### src/rtl/sdwr_pkg.sv
// sdwr_pkg: shared types, constants and helpers for the serial-data window transmitter.
//   sdwr_state_t    frame FSM states
//   SDWR_FRAME_BITS bits per frame (start + 8 data + parity + stop)
//   WIN_BA13/12     address decode values that select the window
//   parity8         even-parity bit of a byte
package sdwr_pkg;
    typedef enum logic [2:0] {
        S_IDLE,
        S_START,
        S_DATA,
        S_PARITY,
        S_STOP
    } sdwr_state_t;

    localparam int SDWR_FRAME_BITS = 11;
    localparam logic WIN_BA13 = 1'b0;
    localparam logic WIN_BA12 = 1'b1;

    function automatic logic parity8(input logic [7:0] d);
        return ^d;
    endfunction
endpackage

### src/rtl/sdwr_bitclk.sv
// sdwr_bitclk: half-period divider producing the serial clock and bit-phase pulses.
//   clk, rst_n  system clock, async active-low reset
//   en          run while a frame is active; held cleared otherwise
//   bit_start   first clock of a bit
//   half_tick   last clock of either half period
//   high        current clock lies in the second (sclk high) half
//   sclk_o      registered serial clock, idles high
module sdwr_bitclk #(
    parameter int DIV = 4
) (
    input  logic clk,
    input  logic rst_n,
    input  logic en,
    output logic bit_start,
    output logic half_tick,
    output logic high,
    output logic sclk_o
);
    logic [7:0] cnt;

    assign half_tick = en & (cnt == 8'(DIV - 1));
    assign bit_start = en & (cnt == 8'd0) & ~high;

    // sclk_o mirrors the phase of the previous clock, matching the one-clock
    // registered lag of sdwr and busy in the top level.
    always_ff @(posedge clk or negedge rst_n) begin
        if (!rst_n) begin
            cnt    <= '0;
            high   <= 1'b0;
            sclk_o <= 1'b1;
        end else if (!en) begin
            cnt    <= '0;
            high   <= 1'b0;
            sclk_o <= 1'b1;
        end else begin
            cnt    <= half_tick ? 8'd0 : cnt + 8'd1;
            high   <= high ^ half_tick;
            sclk_o <= high;
        end
    end
endmodule

### src/rtl/sdwr_serializer.sv
// sdwr_serializer: assembles a byte from two address-encoded nibble writes and sends it as a framed serial stream.
//   clk, rst_n          system clock, async active-low reset
//   sser, ba13, ba12    window select/decode (window when sser=0, ba13=0, ba12=1)
//   ba                  nibble value on a write
//   br_w, bus_stb       bus direction (1=read) and one-clock valid strobe
//   sdwr, sclk_o        serial data and clock, both idle high
//   busy, nib_pend, ovr frame active, high nibble held, sticky overrun
module sdwr_serializer
    import sdwr_pkg::*;
#(
    parameter int DIV        = 4,
    parameter bit PARITY_ODD = 1'b0
) (
    input  logic       clk,
    input  logic       rst_n,
    input  logic       sser,
    input  logic       ba13,
    input  logic       ba12,
    input  logic [3:0] ba,
    input  logic       br_w,
    input  logic       bus_stb,
    output logic       sdwr,
    output logic       sclk_o,
    output logic       busy,
    output logic       nib_pend,
    output logic       ovr
);
    sdwr_state_t state, state_nx;
    logic       win, wr_hit, rd_hit, start, en;
    logic       bit_start, half_tick, high, bit_end, sdwr_nx, par;
    logic [3:0] held;
    logic [7:0] sh;
    logic [2:0] bcnt;

    assign win     = bus_stb & ~sser & (ba13 == WIN_BA13) & (ba12 == WIN_BA12);
    assign wr_hit  = win & ~br_w;
    assign rd_hit  = win & br_w;
    // busy lags the FSM by a clock, so the clock after a start is the only
    // busy=0 clock with the FSM active; nib_pend is always 0 there.
    assign start   = wr_hit & ~busy & nib_pend;
    assign en      = state != S_IDLE;
    assign bit_end = half_tick & high;

    sdwr_bitclk #(.DIV(DIV)) u_bitclk (
        .clk      (clk),
        .rst_n    (rst_n),
        .en       (en),
        .bit_start(bit_start),
        .half_tick(half_tick),
        .high     (high),
        .sclk_o   (sclk_o)
    );

    always_ff @(posedge clk or negedge rst_n) begin
        if (!rst_n) state <= S_IDLE;
        else        state <= state_nx;
    end

    always_comb begin
        state_nx = state;
        sdwr_nx  = 1'b1;
        case (state)
            S_IDLE:   state_nx = start ? S_START : S_IDLE;
            S_START:  begin
                sdwr_nx  = 1'b0;
                state_nx = bit_end ? S_DATA : S_START;
            end
            S_DATA:   begin
                sdwr_nx  = sh[0];
                state_nx = (bit_end && bcnt == 3'd7) ? S_PARITY : S_DATA;
            end
            S_PARITY: begin
                sdwr_nx  = par;
                state_nx = bit_end ? S_STOP : S_PARITY;
            end
            S_STOP:   state_nx = bit_end ? S_IDLE : S_STOP;
            default:  state_nx = S_IDLE;
        endcase
    end

    always_ff @(posedge clk or negedge rst_n) begin
        if (!rst_n) begin
            sdwr     <= 1'b1;
            busy     <= 1'b0;
            nib_pend <= 1'b0;
            ovr      <= 1'b0;
            held     <= '0;
            sh       <= '0;
            bcnt     <= '0;
            par      <= 1'b0;
        end else begin
            busy <= en;
            sdwr <= !en ? 1'b1 : bit_start ? sdwr_nx : sdwr;
            if (wr_hit && busy) ovr <= 1'b1;
            else if (rd_hit)    ovr <= 1'b0;
            if (wr_hit && !busy) begin
                nib_pend <= ~nib_pend;
                if (!nib_pend) held <= ba;
            end
            if (start) begin
                sh   <= {held, ba};
                par  <= parity8({held, ba}) ^ PARITY_ODD;
                bcnt <= '0;
            end else if (state == S_DATA && bit_end) begin
                sh   <= sh >> 1;
                bcnt <= bcnt + 3'd1;
            end
        end
    end
endmodule
### config.mk
export PLATFORM = ihp-sg13g2
export DESIGN_NAME = sdwr_serializer
export DESIGN_NICKNAME = d
export VERILOG_FILES = /design/src/rtl/sdwr_pkg.sv /design/src/rtl/sdwr_bitclk.sv /design/src/rtl/sdwr_serializer.sv
export SDC_FILE = /design/constraint.sdc
export NUM_CORES = 1
export LEC_CHECK = 0
export ABC_AREA = 1
export BUFFER_PORTS_ARGS = -buffer_cell sg13g2_buf_2
export CAP_MARGIN = 20
export CORE_UTILIZATION = 58
export CTS_CLUSTER_SIZE = 8
export DETAILED_ROUTE_END_ITERATION = 6
export GPL_ROUTABILITY_DRIVEN = 1
export PLACE_DENSITY_LB_ADDON = 0.1
export SYNTH_ARGS = -nofsm -noshare
export SYNTH_HDL_FRONTEND = slang
export SYNTH_HIERARCHICAL = 1
export SYNTH_SLANG_ARGS = --single-unit
export TNS_END_PERCENT = 10
### constraint.sdc
create_clock -name clk -period 1.45 [get_ports clk]
set_input_delay 0.2175 -clock clk [delete_from_list [all_inputs] [get_ports clk]]
set_output_delay 0.2175 -clock clk [all_outputs]
set_load 0.02 [all_outputs]
==> impl_metrics.csv <==
group,metric,value,unit
place,numPortBuffers,15,
logic_synthesis,synthCells,195,
place,place_congestion,0.537,
critical_path,cpLargestDelayFamily,"simple AND/OR/NAND/NOR gates",
die,coreArea,4900,sq um
die,taps,0,
die,io_pins,16,
drt,wire_per_inst,19.7,um
timing,rsz0062_at_grt,"no",
logic_synthesis,ys_types,23,
die,rows,18,
drt,wirelength,4.64,mm
drt,first_iter_violations,87,
timing,min_period_over_period,89.5,%
critical_path,critPathMaxFanout,6,
drt,drc_errors,0,
critical_path,arrival,1.40,ns
clock_network,clk_pin_slew,0.04,ns
critical_path,crit_required,1.55,ns
timing,relSlewSlack,90.9,%
global_route,grt_start_max_net_pins,9,
critical_path,worst-path-buf-inv,2,
logic_synthesis,synthesis.area,3050,sq um
place,dpl_worst_slack,0.106,ns
power_and_ir_drop,ir_drop,0.00735,V
worst_hold_path,hold_class,"input pin to flip-flop",
drt,vias_per_cell,5.64,
timing,max_freq,770,MHz
global_route,track_usage,6.30,%
global_route,grt_pass1_vias,1344,
logic_synthesis,yosys_warnings,4,
critical_path,rr_startpoint,"state[0]$_DFF_PN0_",
drt,drtAntennaViolNets,0,
logic_synthesis,syn-num-nets,206,
clock_network,cts_root_buf,"buf_4",
flow_run,maxCapViolations,0,
die,die_h,108,um
timing,final.min_clock_period,1.30,ns
critical_path,max_stage_delay,0.24,ns
power_and_ir_drop,p_leak,0.113,uW
timing,fin_tns_setup,0,ns
worst_hold_path,hold_depth,2,
clock_network,cts_tree,"done",
critical_path,cp-end-kind,"flip-flop",
timing,worst_pin_slew,0.228,ns
timing,final-setup-viol-count,0,
logic_synthesis,avgSynthCellArea,15.7,sq um
worst_hold_path,hold_end,"ovr$_DFFE_PN0P_",
clock_network,ctsHoldBuffers,0,
clock_network,numCtsBuffers,9,
finish,drive_gt1_share,17.8,%
run_status,status,"complete, no violations",
finish,fin_nets,242,
die,die_w,108,um
timing,hold_viol_final,0,
critical_path,cp-startpoint,"state[0]$_DFF_PN0_",
timing,fin_ws,0.152,ns
finish,multiInputGateArea,1250,sq um
timing,hold_slack,0.131,ns
timing,finClkSkew,0.00512,ns
global_route,grt_pass1_wl,7.80,mm
die,die_area,11600,sq um
finish,area_growth,11.4,%
logic_synthesis,ys_seq_area_share,53.0,%
critical_path,critical_path_class,"flip-flop to flip-flop",
finish,antenna_cells,0,
timing,drv_slew,0,
die,initial_core_util,62.3,%
place,dp_cells,217,
finish,regArea,1620,sq um
clock_network,cts_sinks,33,
global_route,overflow,0,
clock_network,clock_latency,0.22,ns
worst_hold_path,min-delay-start,"br_w",
drt,vias,1332,
logic_synthesis,ys_ff_latch,33,
place,dp_hpwl,3.50,mm
clock_network,cts_htree_levels,3,
critical_path,r2r_setup_slack,0.15,ns
drt,firstDrtPassIters,4,
finish,postLayoutCoreUtil,69.4,%
critical_path,start_kind,"flip-flop",
finish,nFillCells,236,
critical_path,reg2reg_depth,11,
critical_path,cpMostUsedCell,"nand2_1",
critical_path,reg2reg_to,"sh[2]$_DFFE_PN0P_",
critical_path,slowest_stage,"dfrbpq_1",
power_and_ir_drop,powerDensity,726,nW/um^2
critical_path,crit_chain,"nor2_1 -> nand2_1 -> nand2_1 -> nor2_2 -> nand2_1 -> inv_1 -> nand2_2 -> buf_1 -> nor2b_1 -> o21ai_1 -> nand2_1",
global_route,antenna_found_initial,0,
finish,layoutNonFillerInstCount,236,
clock_network,clk_path_buf_depth,2,
timing,drv_fanout,0,
-- power breakdown --
part / switching (uW) / internal, uW / total [uW]
registers: 84.1 / 1470 / 1550
clock network: 228 / 241 / 470
logic: 256 / 190 / 445
total: 568 / 1900 / 2470
-- synthesized netlist by cell type --
cell / instances / share of area [%]
and2_1: 2 / 0.59
dfrbpq_1: 33 / 53
nand2_2: 3 / 1.1
nand3_1: 10 / 3.0
inv_4: 1 / 0.36
nor3_1: 7 / 2.1
buf_16: 1 / 1.5
inv_1: 18 / 3.2
buf_1: 1 / 0.24
nor3_2: 2 / 1.1
nor2_2: 4 / 1.4
nor2b_2: 2 / 0.83
nor2_1: 20 / 4.8
o21ai_1: 14 / 4.2
nor2b_1: 6 / 1.8
xnor2_1: 5 / 2.4
nand2b_2: 1 / 0.48
nand2b_1: 5 / 1.5
xor2_1: 5 / 2.4
buf_8: 1 / 0.77
nand4_1: 3 / 1.1
a21oi_1: 5 / 1.5
nand2_1: 46 / 11
-- flip-flops by register name, summed over array words and instances, names as in the netlist --
signal / cells
nib_pend: 1
u_bitclk/high: 1
bcnt: 3
busy: 1
sh: 8
par: 1
u_bitclk/cnt: 8
state: 3
ovr: 1
u_bitclk/sclk_o: 1
held: 4
sdwr: 1
-- worst max path at each step --
stage                                to  slack [ns]  cells after the start
global route          sh[6]$_DFFE_PN0P_        0.03                     11
global placement       sdwr$_DFFE_PN1P_        0.14                     11
floorplan           bcnt[2]$_DFFE_PN0P_        0.27                     11
finish                sh[2]$_DFFE_PN0P_        0.15                     11
CTS                    sdwr$_DFFE_PN1P_        0.09                     11
detailed placement     sdwr$_DFFE_PN1P_        0.11                     11
-- stage by stage --
| step | power, uW | cell area [sq um] |
|---|---|---|
| 2_1_floorplan | 1850 | 3050 |
| 3_3_place_gp | 1970 | 3200 |
| 3_5_place_dp | 1990 | 3200 |
| 4_1_cts | 2460 | 3370 |
| 5_1_grt | 2580 | 3400 |
| 6_report | 2470 | 3400 |
-- repair_timing --
| action | 4_1_cts | 5_1_grt |
|---|---|---|
| gates resized for setup | 0 | 2 |
| setup endpoints to repair | 0 | 13 |
| setup buffers | 0 | 3 |
-- per-layer routing --
layer	up-vias	part of all wire [%]	global-route usage, %	wire, um
Metal1	723	-	-	-
Metal3	24	46	9.86	2130
Metal2	585	52	16.1	2420
Metal5	-	0	0	0
Metal4	0	2.0	0	94
-- kinds of logic after synthesis --
family | after synthesis | synth area share [%]
flops | 33 | 53.0
xor+xnor | 10 | 4.76
buf+inv | 22 | 6.06
compound gates | 19 | 5.65
simple gates | 111 | 30.6
-- cells in the final DEF (no fill, tap or decap) --
cell       n
nand4_1    3
nand2b_1   5
nand2_1   46
buf_4      9
nor2b_1    6
nand2_2    3
o21ai_1   14
inv_2      1
nand2b_2   1
inv_4      1
and2_1     2
nor2_2     4
nor3_1     7
nand3_1   10
buf_8      1
buf_1      9
dfrbpq_1  33
nor2_1    20
nor2b_2    2
a21oi_1    5
nor3_2     2
buf_2     18
xnor2_1    5
xor2_1     5
inv_1     24
-- area by class of cell --
class	count	area share, %
clock inverters	7	1.12
clock buffers	9	3.84
inverters	19	3.26
flip-flops and latches	33	47.6
multi-input cells	140	36.8
repair buffers	28	7.42
(Power assumes the default switching activity.)
